--- config.mk ---
export PLATFORM = ihp-sg13g2
export DESIGN_NAME = serial_subtractor_flat
export DESIGN_NICKNAME = d
export VERILOG_FILES = /design/src/rtl/serial_subtractor_pkg.sv /design/src/rtl/serial_subtractor_if.sv /design/src/rtl/serial_subtractor_fs.sv /design/src/rtl/serial_subtractor.sv /design/src/flat_wrapper.sv
export SDC_FILE = /design/constraint.sdc
export NUM_CORES = 1
export LEC_CHECK = 0
export BUFFER_PORTS_ARGS = -buffer_cell sg13g2_buf_2
export CELL_PAD_IN_SITES_DETAIL_PLACEMENT = 0
export CELL_PAD_IN_SITES_GLOBAL_PLACEMENT = 1
export CORE_ASPECT_RATIO = 1.1
export CORE_MARGIN = 20
export CORE_UTILIZATION = 40
export DETAILED_ROUTE_END_ITERATION = 12
export PLACE_DENSITY = 0.81
export SLEW_MARGIN = 20
export SYNTH_ARGS = -nofsm -noshare
export SYNTH_HDL_FRONTEND = slang
export SYNTH_SLANG_ARGS = --single-unit
--- constraint.sdc ---
create_clock -name clk -period 1.03 [get_ports clk]
set_clock_uncertainty 0.15 [all_clocks]
set_input_delay 0.206 -clock clk [delete_from_list [all_inputs] [get_ports clk]]
set_output_delay 0.206 -clock clk [all_outputs]
set_load 0.01 [all_outputs]
--- src/rtl/serial_subtractor_pkg.sv ---
// serial_subtractor_pkg: shared types and constants for the bit-serial subtractor.
// Contents: FSM state enum, default operand width, bit-counter width helper.
// No ports; imported by the interface, the cell and the top.
package serial_subtractor_pkg;

    typedef enum logic [1:0] {
        IDLE  = 2'd0,
        SHIFT = 2'd1,
        DONE  = 2'd2
    } state_t;

    localparam int SERSUB_DEFAULT_WIDTH = 8;

    // Bit-counter width: enough to count 0 .. width-1.
    function automatic int cnt_width(input int width);
        return (width < 2) ? 1 : $clog2(width);
    endfunction

endpackage

--- src/rtl/serial_subtractor_if.sv ---
// serial_subtractor_if: start/busy/done handshake plus operand and result bus.
// master drives start, a, b; slave (the subtractor) drives busy, done, diff,
// borrow_out and, when SERSUB_OVF_EN is defined, ovf.
interface serial_subtractor_if
    import serial_subtractor_pkg::*;
#(
    parameter int WIDTH = SERSUB_DEFAULT_WIDTH
);
    logic             start;
    logic [WIDTH-1:0] a;
    logic [WIDTH-1:0] b;
    logic             busy;
    logic             done;
    logic [WIDTH-1:0] diff;
    logic             borrow_out;
`ifdef SERSUB_OVF_EN
    logic             ovf;
`endif

    modport master (
        output start,
        output a,
        output b,
        input  busy,
        input  done,
        input  diff,
`ifdef SERSUB_OVF_EN
        input  ovf,
`endif
        input  borrow_out
    );

    modport slave (
        input  start,
        input  a,
        input  b,
        output busy,
        output done,
        output diff,
`ifdef SERSUB_OVF_EN
        output ovf,
`endif
        output borrow_out
    );

endinterface

--- src/rtl/serial_subtractor_fs.sv ---
// full_subtractor: one-bit combinational full subtractor, d = x - y - bin.
// Ports: x (minuend bit), y (subtrahend bit), bin (borrow in),
// d (difference bit), bo (borrow out).
module full_subtractor (
    input  logic x,
    input  logic y,
    input  logic bin,
    output logic d,
    output logic bo
);

    assign d  = x ^ y ^ bin;
    // Borrow when y exceeds x, or when x == y and a borrow is already pending.
    assign bo = (~x & y) | (~(x ^ y) & bin);

endmodule

--- src/rtl/serial_subtractor.sv ---
// serial_subtractor: bit-serial unsigned a - b, LSB first, one full-subtractor cell.
// Ports: clk, rst (sync, active-high), bus (slave modport: start/a/b in; busy/done/
// diff/borrow_out out, plus ovf when SERSUB_OVF_EN is defined). Latency WIDTH edges.
module serial_subtractor
    import serial_subtractor_pkg::*;
#(
    parameter int WIDTH = SERSUB_DEFAULT_WIDTH
) (
    input  logic                clk,
    input  logic                rst,
    serial_subtractor_if.slave  bus
);

    localparam int             CW   = cnt_width(WIDTH);
    localparam logic [CW-1:0]  LAST = CW'(WIDTH - 1);

    state_t           state;
    logic [WIDTH-1:0] a_sr;
    logic [WIDTH-1:0] b_sr;
    logic [WIDTH-1:0] res_sr;
    logic [WIDTH-1:0] res_next;
    logic [CW-1:0]    cnt;
    logic             brw;
    logic             busy_q;
    logic             done_q;
    logic [WIDTH-1:0] diff_q;
    logic             borrow_q;
    logic             d;
    logic             bo;
`ifdef SERSUB_OVF_EN
    // Operand sign bits are kept aside because the shift registers lose them.
    logic             a_msb;
    logic             b_msb;
    logic             ovf_q;
`endif

    full_subtractor u_cell (
        .x   (a_sr[0]),
        .y   (b_sr[0]),
        .bin (brw),
        .d   (d),
        .bo  (bo)
    );

    // Result fills from the top so the first (LSB) bit ends up at bit 0.
    assign res_next = {d, res_sr[WIDTH-1:1]};

    always_ff @(posedge clk) begin
        if (rst) begin
            state    <= IDLE;
            a_sr     <= '0;
            b_sr     <= '0;
            res_sr   <= '0;
            cnt      <= '0;
            brw      <= 1'b0;
            busy_q   <= 1'b0;
            done_q   <= 1'b0;
            diff_q   <= '0;
            borrow_q <= 1'b0;
`ifdef SERSUB_OVF_EN
            a_msb    <= 1'b0;
            b_msb    <= 1'b0;
            ovf_q    <= 1'b0;
`endif
        end else begin
            case (state)
                IDLE: begin
                    done_q <= 1'b0;
                    if (bus.start) begin
                        a_sr   <= bus.a;
                        b_sr   <= bus.b;
                        res_sr <= '0;
                        cnt    <= '0;
                        brw    <= 1'b0;
                        busy_q <= 1'b1;
`ifdef SERSUB_OVF_EN
                        a_msb  <= bus.a[WIDTH-1];
                        b_msb  <= bus.b[WIDTH-1];
`endif
                        state  <= SHIFT;
                    end
                end
                SHIFT: begin
                    a_sr   <= a_sr >> 1;
                    b_sr   <= b_sr >> 1;
                    res_sr <= res_next;
                    brw    <= bo;
                    cnt    <= cnt + 1'b1;
                    if (cnt == LAST) begin
                        // Last bit is folded in on the same edge that publishes the result.
                        busy_q   <= 1'b0;
                        done_q   <= 1'b1;
                        diff_q   <= res_next;
                        borrow_q <= bo;
`ifdef SERSUB_OVF_EN
                        ovf_q    <= (a_msb != b_msb) && (res_next[WIDTH-1] != a_msb);
`endif
                        state    <= DONE;
                    end
                end
                DONE: begin
                    done_q <= 1'b0;
                    state  <= IDLE;
                end
                default: begin
                    busy_q <= 1'b0;
                    done_q <= 1'b0;
                    state  <= IDLE;
                end
            endcase
        end
    end

    assign bus.busy       = busy_q;
    assign bus.done       = done_q;
    assign bus.diff       = diff_q;
    assign bus.borrow_out = borrow_q;
`ifdef SERSUB_OVF_EN
    assign bus.ovf        = ovf_q;
`endif

endmodule

--- src/flat_wrapper.sv ---
// flat-port wrapper written by rule: the top's interface ports become plain ports
module serial_subtractor_flat import serial_subtractor_pkg::*;
#(
    parameter int WIDTH = SERSUB_DEFAULT_WIDTH
)
  (clk, rst, bus_start, bus_a, bus_b, bus_busy, bus_done, bus_diff, bus_borrow_out);
  serial_subtractor_if #(.WIDTH(WIDTH)) bus_i ();
  input  logic clk;
  input  logic rst;
  input wire logic [$bits(bus_i.start)-1:0] bus_start;
  input wire logic [$bits(bus_i.a)-1:0] bus_a;
  input wire logic [$bits(bus_i.b)-1:0] bus_b;
  output wire logic [$bits(bus_i.busy)-1:0] bus_busy;
  output wire logic [$bits(bus_i.done)-1:0] bus_done;
  output wire logic [$bits(bus_i.diff)-1:0] bus_diff;
  output wire logic [$bits(bus_i.borrow_out)-1:0] bus_borrow_out;
  assign bus_i.start = bus_start;
  assign bus_i.a = bus_a;
  assign bus_i.b = bus_b;
  assign bus_busy = bus_i.busy;
  assign bus_done = bus_i.done;
  assign bus_diff = bus_i.diff;
  assign bus_borrow_out = bus_i.borrow_out;
  serial_subtractor #(.WIDTH(WIDTH)) u_core (.clk(clk), .rst(rst), .bus(bus_i));
endmodule
======== Word-level counts from Yosys, hierarchy flattened ========
Cells that the tools add are included.
cells by class
  equality and inequality tests ........... 5
  $add $sub $neg .......................... 1
  mux-type cells .......................... 16
  reduce and logical (&&, ||, !) cells .... 7
  bitwise logic cells ..................... 9
operators by type and width
  kind                 number
  $pmux 8 s2           3
  $mux 8               3
  $pmux 3 s2           1
  $reduce_and 2->1     3
  $mux 2               2
  $not 1->1            4
  $pmux 2 s2           1
  $add 3x1->3 const B  1
  $eq 3x3->1 const B   1
  $mux 1               3
  $mux 3               1
  $pmux 1 s3           1
  $reduce_and 3->1     1
  $and 1x1->1          2
  $eq 2x1->1 const B   1
  $eq 2x2->1 const B   1
  $logic_not 2->1      1
  $ne 2x1->1 const B   1
  $ne 2x2->1 const B   1
  $pmux 1 s2           1
  $reduce_bool 2->1    1
  $reduce_or 2->1      1
  $xor 1x1->1          2
  $or 1x1->1           1
storage, ports and cells
  input bits .............................. 19
  register bits ........................... 41
  output and inout port bits .............. 11
  word-level logic and storage cells ...... 48

======== Logic depth before layout (Yosys ltp) ========
Gate-level depths: netlist (run 1).
  depth in word-level cells ............... 5
  gate-level depth with buffers ........... 7
  mapped depth without buffers ............ 4

======== Modules after synthesis ========
Synthesis (run 1) repeated with hierarchy kept, for this count alone.
unflattened totals
  cells, all modules ...................... 228
  area, all modules ....................... 3900.9 sq um
by module, submodules not included
  module             cells an instance  area an instance (sq um)  seq. area each (sq um)  times used
  serial_subtractor  223                3848.3                    1959.6                  1
  full_subtractor    5                  52.6                      0.0                     1

======== Least setup slack after synthesis (run 1) ========
Ideal clock, no wire load.
  kind .................................... register to register
  start ................................... register u_core.state[1]
  end ..................................... register u_core.a_sr[6]
  path slack .............................. -14 ps
  stages on the path, launching flop included .. 8
  arrival time ............................ 776 ps
  period minus slack after synthesis ...... 1044 ps
  setup time .............................. 118 ps
  path through ............................ dfrbpq_1 -> buf_8 -> nand2b_1 -> buf_4 -> buf_8 -> mux2_1 -> a22oi_1 -> inv_1
on the way
  word-level cells in the longest chain between the ends .. 3
ends and longest elaborated chain
  item                                                              RTL line                 source
  start, declared                                                   serial_subtractor.sv:17  state_t state;
  start signal, assigned                                            serial_subtractor.sv:50  state <= IDLE;
  start signal, assigned                                            serial_subtractor.sv:80  state <= SHIFT;
  start signal, assigned                                            serial_subtractor.sv:98  state <= DONE;
  $eq 2x1->1 / $logic_not 2->1 (equally long branches)              serial_subtractor.sv:66  case (state)
  $reduce_bool 2->1 (no line) / $ne 2x2->1 (equally long branches)  n/a
  $reduce_and 2->1 (no line)                                        n/a
  end signal, assigned                                              serial_subtractor.sv:70  a_sr <= bus.a;
  end signal, assigned                                              serial_subtractor.sv:84  a_sr <= a_sr >> 1;
  end, declared                                                     serial_subtractor.sv:18  logic [WIDTH-1:0] a_sr;
Parallel ways exist; a longest one is shown, timed or not.
A chain may end at the register's enable or synchronous reset.

======== Worst setup path after layout (run 1) ========
  start ................................... register u_core.state[1]
  end ..................................... register u_core.diff_q[7] (netlist: u_core.bus.diff[7])
on the way
  word-level cells in the longest chain between the ends .. 2
ends and longest elaborated chain
  item                        RTL line                 source
  $eq 2x1->1                  serial_subtractor.sv:66
  $reduce_and 2->1 (no line)  n/a
  end signal, assigned        serial_subtractor.sv:93  diff_q <= res_next;
  end, declared               serial_subtractor.sv:26  logic [WIDTH-1:0] diff_q;
Every way passes these cells.

==> results of run 1 <==
## cells in the mapped netlist (4+ instances only)
cell,n,area share (%)
nand2_1,23,4.9
nor2b_1,6,1.6
a22oi_1,22,7.0
dfrbpq_1,40,57
or2_1,4,1.1
buf_8,4,2.8
nor2_1,14,3.0
o21ai_1,6,1.6
a21oi_1,12,3.2
mux2_1,15,7.9
inv_1,20,3.2
and2_1,4,1.1
## per-stage QoR
stage | instances | power, mW | util [%] | setup slack (ns)
global route | 293 | 3.20 | 55.9 | -0.0484
global placement | 277 | 2.42 | 51.3 | -0.00652
finish | 293 | 3.09 | 55.9 | 0.00369
detailed placement | 277 | 2.42 | 51.3 | -0.0208
floorplan | 227 | 2.36 | - | 0.00653
CTS | 288 | 3.08 | 53.9 | -0.0230
## worst min-delay path: stages
cell,delay (ns)
buf_2,0.05
mux2_1,0.08
a22oi_1,0.05
inv_1,0.03
## logic make-up (layout without fill, tap and decap cells)
group / after synthesis / after routing
mux: 15 / 15
xor+xnor: 2 / 2
compound gates: 43 / 43
simple gates: 57 / 57
buf+inv: 30 / 96
flops: 40 / 40
other cells: 1 / 40
## final timing paths
| check | start | to | slack [ns] | cells past startpoint |
|---|---|---|---|---|
| min reg2reg | u_core.bus.diff[2] | u_core.bus.diff[2] | 0.15 | 2 |
| max reg2reg | u_core.state[1] | u_core.bus.diff[7] | 0.004 | 6 |
| max | u_core.state[1] | u_core.bus.diff[7] | 0.004 | 6 |
| min | bus_b[4] | u_core.b_sr[4] | 0.11 | 4 |
## cell usage in the layout (no fill, tap or decap), types with 2 or more instances in the layout
master / count
nand2_1: 9
o21ai_1: 6
xnor2_1: 2
nor2b_1: 5
a22oi_1: 22
a21oi_1: 10
and2_1: 3
or2_1: 4
a21o_1: 2
buf_4: 10
inv_1: 20
buf_8: 6
tiehi: 40
buf_1: 21
buf_2: 38
nor2_1: 14
mux2_1: 15
dfrbpq_1: 39
nand3_1: 2
a21oi_2: 3
nand2_2: 14
## metal layers
layer	part of all wire (%)	routed length [um]	up-vias
Metal1	-	-	835
Metal5	0	0	-
Metal4	1.5	86	0
Metal2	58	3320	605
Metal3	41	2370	12
## power breakdown
group          internal, mW  switching [mW]  total (mW)
Sequential             2.16          0.0235        2.19
Clock                 0.320           0.339       0.660
Combinational         0.130           0.110       0.241
Total                  2.62           0.473        3.09
## repair_timing
action	in CTS	in global routing
setup buffers	2	6
setup endpoints to repair	15	37
pin swaps	7	5
resized for setup	13	19
## final cells by class
cell class	instances	share of cell area [%]
clock buffer	9	2.93
inverter	20	2.44
multi-input combinational	117	28.4
sequential	40	44.0
tie	40	6.51
timing repair buffer	67	15.7
## registers in the layout, indices dropped and copies added (netlist names)
signal	cells
u_core.b_sr	8
u_core.state	2
u_core.bus.done	1
u_core.bus.diff	8
u_core.res_sr	7
u_core.brw	1
u_core.a_sr	8
u_core.bus.busy	1
u_core.cnt	3
u_core.bus.borrow_out	1
==> flow_summary.json, run 1 <==
{
  "rsz0062_at_grt": "yes",
  "cts_tree": "built",
  "start_util_pct": 43.0,
  "yosys.area_share.xor_xnor_pct": 0.847,
  "ys.flop_type": "dfrbpq_1",
  "multi_input_area_um2": 1270,
  "setup-violations-final": 0,
  "period_minus_slack_ns": 1.03,
  "dp_hpwl_um": 4380,
  "drt_pass1_iterations": 4,
  "p_per_area_nw_per_um2": 693,
  "row_count": 24,
  "wl_per_cell_um": 19.7,
  "grt_pass1_vias": 1573,
  "status": "completed",
  "placed_area_um2": 4090,
  "antenna_found_initial": 0,
  "maxCapViolCount": 0,
  "cts_max_level": 3,
  "grt_max_degree": 9,
  "period_share_pct": 99.6,
  "synth_comb_area_leader": "simple AND/OR/NAND/NOR gates",
  "critPathRequiredTime_ns": 0.98,
  "cts.sinks": 40,
  "crit_family": "simple AND/OR/NAND/NOR gates",
  "first_iter_violations": 42,
  "yosysWarnings": 1,
  "endpoint_kind": "flip-flop",
  "core_um2": 7970,
  "synth_cells": 188,
  "crit_fanout": 8,
  "syn_area_um2": 3430,
  "die_area_um2": 17600,
  "cts-buffers-inserted": 9,
  "syn2layout_area_growth_pct": 30.1,
  "die_h_um": 137,
  "yosys.area_share.simple_pct": 13.2,
  "totalWireLength_um": 5780,
  "drive_gt1_share_pct": 26.3,
  "synth_compound_area_share_pct": 12.9,
  "leakagePower_nw": 239,
  "fin_area_um2": 4460,
  "tightest_slew_ns": 0.159,
  "drv_fanout": 0,
  "cpMaxStageDelayCell": "dfrbpq_1",
  "globalplace.congestion": 0.478,
  "vias": 1452,
  "cp_num_buf_inv": 2,
  "critPathKind": "reg -> reg",
  "synthMuxAreaShare_pct": 7.94,
  "port_buffers": 29,
  "max_stage_delay_ns": 0.18,
  "peakVddDrop_v": 0.00637,
  "insertion_delay_ns": 0.22,
  "fillers": 462,
  "hp-class": "in -> reg",
  "syn_avg_cell_area_um2": 18.2,
  "slew_headroom_pct": 93.7,
  "worstSetupStartpointType": "flip-flop",
  "ys_ff_latch": 40,
  "cts-root-buf": "buf_4",
  "yosysSeqAreaShare_pct": 57.2,
  "grt_pass1_wl_um": 9390,
  "seqCellArea_um2": 1960,
  "drv_slew": 0,
  "grt.metal3_usage_pct": 7.40,
  "fin_hold_ws_ns": 0.108,
  "diodes": 0,
  "cp_data_arrival_time_ns": 0.98,
  "hold_buffers": 0,
  "crit_chain": "nand2b_2, buf_8, or2_1, buf_8, nand2_1, a21oi_2",
  "final_antenna_net_count": 0,
  "hold_viol_final": 0,
  "drc": 0,
  "clockBufferDepth": 2,
  "die_w_um": 128,
  "fin_tns_setup_ns": 0,
  "grt-busiest-layer": "Metal2",
  "taps": 0,
  "clk_pin_slew_ns": 0.04,
  "viasPerCell": 4.96,
  "final_nets": 314,
  "grt_use_metal4_pct": 0,
  "grt_usage_pct": 4.80,
  "use_metal2_pct": 12.2,
  "grt_overflow": 0,
  "cp_common_cell": "buf_8",
  "io_pins": 30,
  "netlist-cell-type-count": 23,
  "max_freq_mhz": 974
}
Note: power is estimated with default switching activity, not from simulation.
==> run 2: changes to the inputs <==
--- a/config.mk
+++ b/config.mk
@@ -10,9 +10,9 @@
 export CELL_PAD_IN_SITES_GLOBAL_PLACEMENT = 1
 export CORE_ASPECT_RATIO = 1.1
 export CORE_MARGIN = 20
-export CORE_UTILIZATION = 40
+export CORE_UTILIZATION = 41
 export DETAILED_ROUTE_END_ITERATION = 12
-export PLACE_DENSITY = 0.81
+export PLACE_DENSITY = 0.83
 export SLEW_MARGIN = 20
 export SYNTH_ARGS = -nofsm -noshare
 export SYNTH_HDL_FRONTEND = slang
==> run 2 against run 1 <==
The flow now finishes with violations (setup timing). Non-clock buffer count fell by 3. Final cell count fell by 1.0%. Clock power fell by 2%. Count of clock-buffer cells in the layout did not move. Power fell by 0.17%. Register-to-register slack barely moved. Hold slack got worse by 0.028 ns. First-iteration DRC count rose by 2.4%. Fmax fell by 0.48%. Critical path type unchanged. Critical endpoint is now u_core.a_sr[1]. Largest power group unchanged.
==> flow_summary.json, run 2 (synthesis results as in run 1) <==
{
  "status": "finished, violations left",
  "violations": "setup timing",
  "post-route-util_pct": 56.2,
  "grt_pass1_wl_um": 8910,
  "drt_pass1_iterations": 4,
  "setup_slack_ns": -0.00125,
  "row_count": 24,
  "grt_overflow": 0,
  "start_util_pct": 43.5,
  "final_antenna_net_count": 0,
  "cts_max_level": 3,
  "switching_share_pct": 14.9,
  "cts.sinks": 40,
  "first_iter_violations": 43,
  "reg2reg_depth": 6,
  "clkPwrFrac_pct": 20.9,
  "viasPerCell": 5.10,
  "setup.worst_path.end": "u_core.a_sr[1]",
  "drv_slew": 0,
  "drc": 0,
  "cts-buffers-inserted": 9,
  "core_um2": 7880,
  "clockBufferDepth": 2,
  "totalWireLength_um": 5540,
  "grt_usage_pct": 4.77,
  "power_mw": 3.08,
  "r2r_setup_slack_ns": -0.001,
  "peakVddDrop_v": 0.00404,
  "p_per_area_nw_per_um2": 696,
  "placed_area_um2": 4090,
  "io_pins": 30,
  "die_area_um2": 17300,
  "crit_start": "u_core.state[0]",
  "drive_gt1_share_pct": 22.4,
  "critPathKind": "reg -> reg",
  "period_minus_slack_ns": 1.03,
  "insertion_delay_ns": 0.22,
  "grt_max_degree": 9,
  "intPower_mw": 2.62,
  "rsz0062_at_grt": "yes",
  "port_buffers": 29,
  "final_common_cell": "tiehi",
  "hp-class": "in -> reg",
  "diodes": 0,
  "globalplace.congestion": 0.483,
  "tightest_slew_ns": 0.173,
  "hold_viol_final": 0,
  "setup-violations-final": 1,
  "hold_buffers": 0,
  "pwr-share-comb_pct": 8.1,
  "crit_fanout": 5,
  "max_freq_mhz": 970,
  "p_seq_share_pct": 71.0,
  "die_h_um": 136,
  "endpoint_kind": "flip-flop",
  "fin_area_um2": 4430,
  "r2r_end": "u_core.a_sr[1]",
  "leakagePower_nw": 236,
  "final_nets": 311,
  "stdcell_count": 290,
  "cts-root-buf": "buf_4",
  "slew_headroom_pct": 93.1,
  "taps": 0,
  "syn2layout_area_growth_pct": 29.3,
  "vias": 1480,
  "maxCapViolCount": 0,
  "period_share_pct": 100,
  "drv_fanout": 0,
  "grt_pass1_vias": 1592,
  "antenna_found_initial": 0,
  "worstSetupStartpointType": "flip-flop",
  "dpl_worst_slack_ns": -0.0309,
  "cp_data_arrival_time_ns": 1.00,
  "r2r-start": "u_core.state[0]",
  "dp.cells": 274,
  "power.switching_uw": 460,
  "dp_hpwl_um": 4320,
  "wl_per_cell_um": 19.1,
  "die_w_um": 127,
  "clk_pin_slew_ns": 0.04,
  "cts_tree": "built",
  "mostFrequentLayoutCells": "tiehi, dfrbpq_1, buf_2",
  "critPathRequiredTime_ns": 0.99
}
[run 2: cell count changes in the layout (fill, tap and decap cells not counted), sizes merged]
cell / previous run / this run
buf: 76 / 73
[run 2: metal layers]
layer   wire length (um)  track usage [%]
Metal5                 0                0
Metal2              3110             12.5
Metal4                 4                0
Metal3              2430             7.29
[run 2: repair_timing]
| item | in CTS | in global routing |
|---|---|---|
| pin swaps | 2 | 7 |
| endpoints found under the setup margin | 14 | 36 |
| resized for setup | 3 | 16 |
| cloned | 0 | 0 |
| setup buffers | 5 | 2 |
[run 2: worst min-delay path by stage]
stage / to / cells past startpoint / from / slack, ns
6_report: u_core.bus.busy / 3 / rst / 0.08
4_1_cts: u_core.bus.busy / 3 / rst / 0.08
3_3_place_gp: u_core.bus.diff[5] / 2 / u_core.bus.diff[5] / 0.13
5_1_grt: u_core.a_sr[7] / 3 / rst / 0.08
3_5_place_dp: u_core.bus.diff[0] / 2 / u_core.res_sr[1] / 0.14
2_1_floorplan: u_core.res_sr[2] / 2 / u_core.res_sr[2] / 0.12
[run 2: worst max-delay path, stage by stage, from the launching register on]
cell      delay, ns
dfrbpq_2       0.20
or2_1          0.14
buf_1          0.08
and2_2         0.11
buf_2          0.11
a22oi_1        0.09
inv_1          0.04
[run 2: area by class of cell]
class,count,area (um2)
clock buffers,9,131
fillers,452,3450
inverters,20,111
multi-input cells,117,1210
flip-flops and latches,40,1960
tie cells,40,290
repair buffers,64,726
[run 2: power groups by stage]
stage | sequential [mW] | combinational (mW) | clock (mW)
after floorplan | 2.21 | 0.155 | 0
after global placement | 2.21 | 0.211 | 0
after detailed placement | 2.21 | 0.212 | 0
after CTS | 2.19 | 0.223 | 0.671
after global routing | 2.19 | 0.276 | 0.736
final | 2.19 | 0.249 | 0.645
[run 2: metrics by stage]
stage	TNS, ns	hold WS [ns]
global route	-0.716	0.0798
floorplan	0	0.122
detailed placement	-0.198	0.136
global placement	-0.00893	0.135
finish	-0.00125	0.0796
CTS	-0.0150	0.0813
==> run 3: changes to the inputs <==
--- a/config.mk
+++ b/config.mk
@@ -13,6 +13,7 @@
 export CORE_UTILIZATION = 41
 export DETAILED_ROUTE_END_ITERATION = 12
 export PLACE_DENSITY = 0.83
+export SKIP_CTS_REPAIR_TIMING = 1
 export SLEW_MARGIN = 20
 export SYNTH_ARGS = -nofsm -noshare
 export SYNTH_HDL_FRONTEND = slang
==> run 3 against run 2 <==
The flow now finishes without violations. Fmax rose by 1.6%. Power fell by 0.49%. Routed wire length fell by 0.79%. Sequential share of layout area rose by 0.35 points. Critical endpoint is now u_core.bus.diff[5]. Largest power group unchanged.
==> flow_summary.json, run 3 (synthesis results as in run 1) <==
{
  "crit_start": "u_core.state[1]",
  "grt_max_degree": 9,
  "crit_chain": "nand2b_2, buf_4, or2_1, buf_8, nand2_1, a21oi_1",
  "first_iter_violations": 45,
  "critPathKind": "reg -> reg",
  "tightest_slew_ns": 0.166,
  "vias": 1468,
  "rsz0062_at_grt": "yes",
  "fin_hold_ws_ns": 0.0786,
  "start_util_pct": 43.5,
  "cts.sinks": 40,
  "grt_overflow": 0,
  "dp.cells": 274,
  "grt_usage_pct": 4.69,
  "hold_viol_final": 0,
  "viasPerCell": 5.03,
  "io_pins": 30,
  "dpl_worst_slack_ns": -0.0309,
  "totalWireLength_um": 5500,
  "grt_pass1_vias": 1572,
  "status": "completed",
  "cts-root-buf": "buf_4",
  "critPathRequiredTime_ns": 0.98,
  "final_nets": 313,
  "cpMaxStageDelayCell": "dfrbpq_2",
  "fin_tns_setup_ns": 0,
  "dp_hpwl_um": 4320,
  "cp_data_arrival_time_ns": 0.97,
  "antenna_found_initial": 0,
  "stdcell_count": 292,
  "crit_fanout": 8,
  "setup.worst_path.end": "u_core.bus.diff[5]",
  "cts-buffers-inserted": 9,
  "worstSetupStartpointType": "flip-flop",
  "fillers": 455,
  "hp-class": "in -> reg",
  "cts_tree": "built",
  "grt_pass1_wl_um": 8740,
  "slew_headroom_pct": 93.4,
  "r2r_end": "u_core.bus.diff[5]",
  "core_um2": 7880,
  "maxCapViolCount": 0,
  "setup_slack_ns": 0.0147,
  "max_freq_mhz": 985,
  "leakagePower_nw": 237,
  "setup-violations-final": 0,
  "globalplace.congestion": 0.483,
  "port_buffers": 29,
  "die_w_um": 127,
  "mostFrequentLayoutCells": "tiehi, dfrbpq_1, buf_2",
  "row_count": 24,
  "peakVddDrop_v": 0.00399,
  "post-route-util_pct": 55.8,
  "clockBufferDepth": 2,
  "syn2layout_area_growth_pct": 28.3,
  "final_antenna_net_count": 0,
  "period_share_pct": 98.6,
  "max_stage_delay_ns": 0.20,
  "period_minus_slack_ns": 1.02,
  "clk_pin_slew_ns": 0.04,
  "drv_slew": 0,
  "diodes": 0,
  "insertion_delay_ns": 0.22,
  "die_h_um": 136,
  "taps": 0,
  "reg2reg_depth": 6,
  "final_common_cell": "tiehi",
  "die_area_um2": 17300,
  "wl_per_cell_um": 18.8,
  "r2r_setup_slack_ns": 0.01,
  "drive_gt1_share_pct": 21.9,
  "r2r-start": "u_core.state[1]",
  "drc": 0,
  "p_per_area_nw_per_um2": 698,
  "drt_pass1_iterations": 4,
  "cts_max_level": 3,
  "drv_fanout": 0,
  "endpoint_kind": "flip-flop"
}
==> run 3: cell count changes in the layout (fill, tap and decap cells not counted) <==
cell / change
nand2_1: -1
buf_2: +3
and2_1: +1
buf_1: +3
buf_8: -3
and2_2: -1
nand2_2: +1
buf_4: -1
==> run 3: worst min path at each step <==
stage | slack, ns | depth (start not counted) | endpoint | start
3_5_place_dp | 0.14 | 2 | u_core.bus.diff[0] | u_core.res_sr[1]
4_1_cts | 0.08 | 3 | u_core.bus.busy | rst
6_report | 0.08 | 3 | u_core.bus.busy | rst
2_1_floorplan | 0.12 | 2 | u_core.res_sr[2] | u_core.res_sr[2]
3_3_place_gp | 0.13 | 2 | u_core.bus.diff[5] | u_core.bus.diff[5]
5_1_grt | 0.08 | 3 | u_core.a_sr[7] | rst
==> run 3: final cells by class <==
class | instances | area (um2) | area share (%)
sequential | 40 | 1960 | 44.7
multi-input combinational | 117 | 1210 | 27.6
timing repair buffer | 66 | 689 | 15.7
clock buffer | 9 | 131 | 2.97
tie | 40 | 290 | 6.60
inverter | 20 | 111 | 2.52
==> run 3: through the flow <==
step	total power, mW	area [um2]
final	3.07	4400
after global routing	3.19	4400
after CTS	3.07	4220
after detailed placement	2.42	4090
after global placement	2.42	4090
after floorplan	2.36	3720
==> run 3: power breakdown <==
group	total (mW)	switching, mW	internal [mW]
Clock	0.643	0.323	0.320
Combinational	0.237	0.110	0.127
Sequential	2.19	0.0229	2.17
==> run 3: layer usage <==
metal / track usage [%] / vias up / wire, um
Metal4: 0 / 0 / 14
Metal1: - / 834 / -
Metal2: 12.2 / 630 / 3100
Metal3: 7.25 / 4 / 2380
Metal5: 0 / - / 0
==> run 3: critical path, delay by kind of cell, from the launching register on <==
kind            cells  cell delay (ns)
compound gates      1             0.06
buf+inv             2             0.19
flops               1             0.20
simple gates        3             0.30
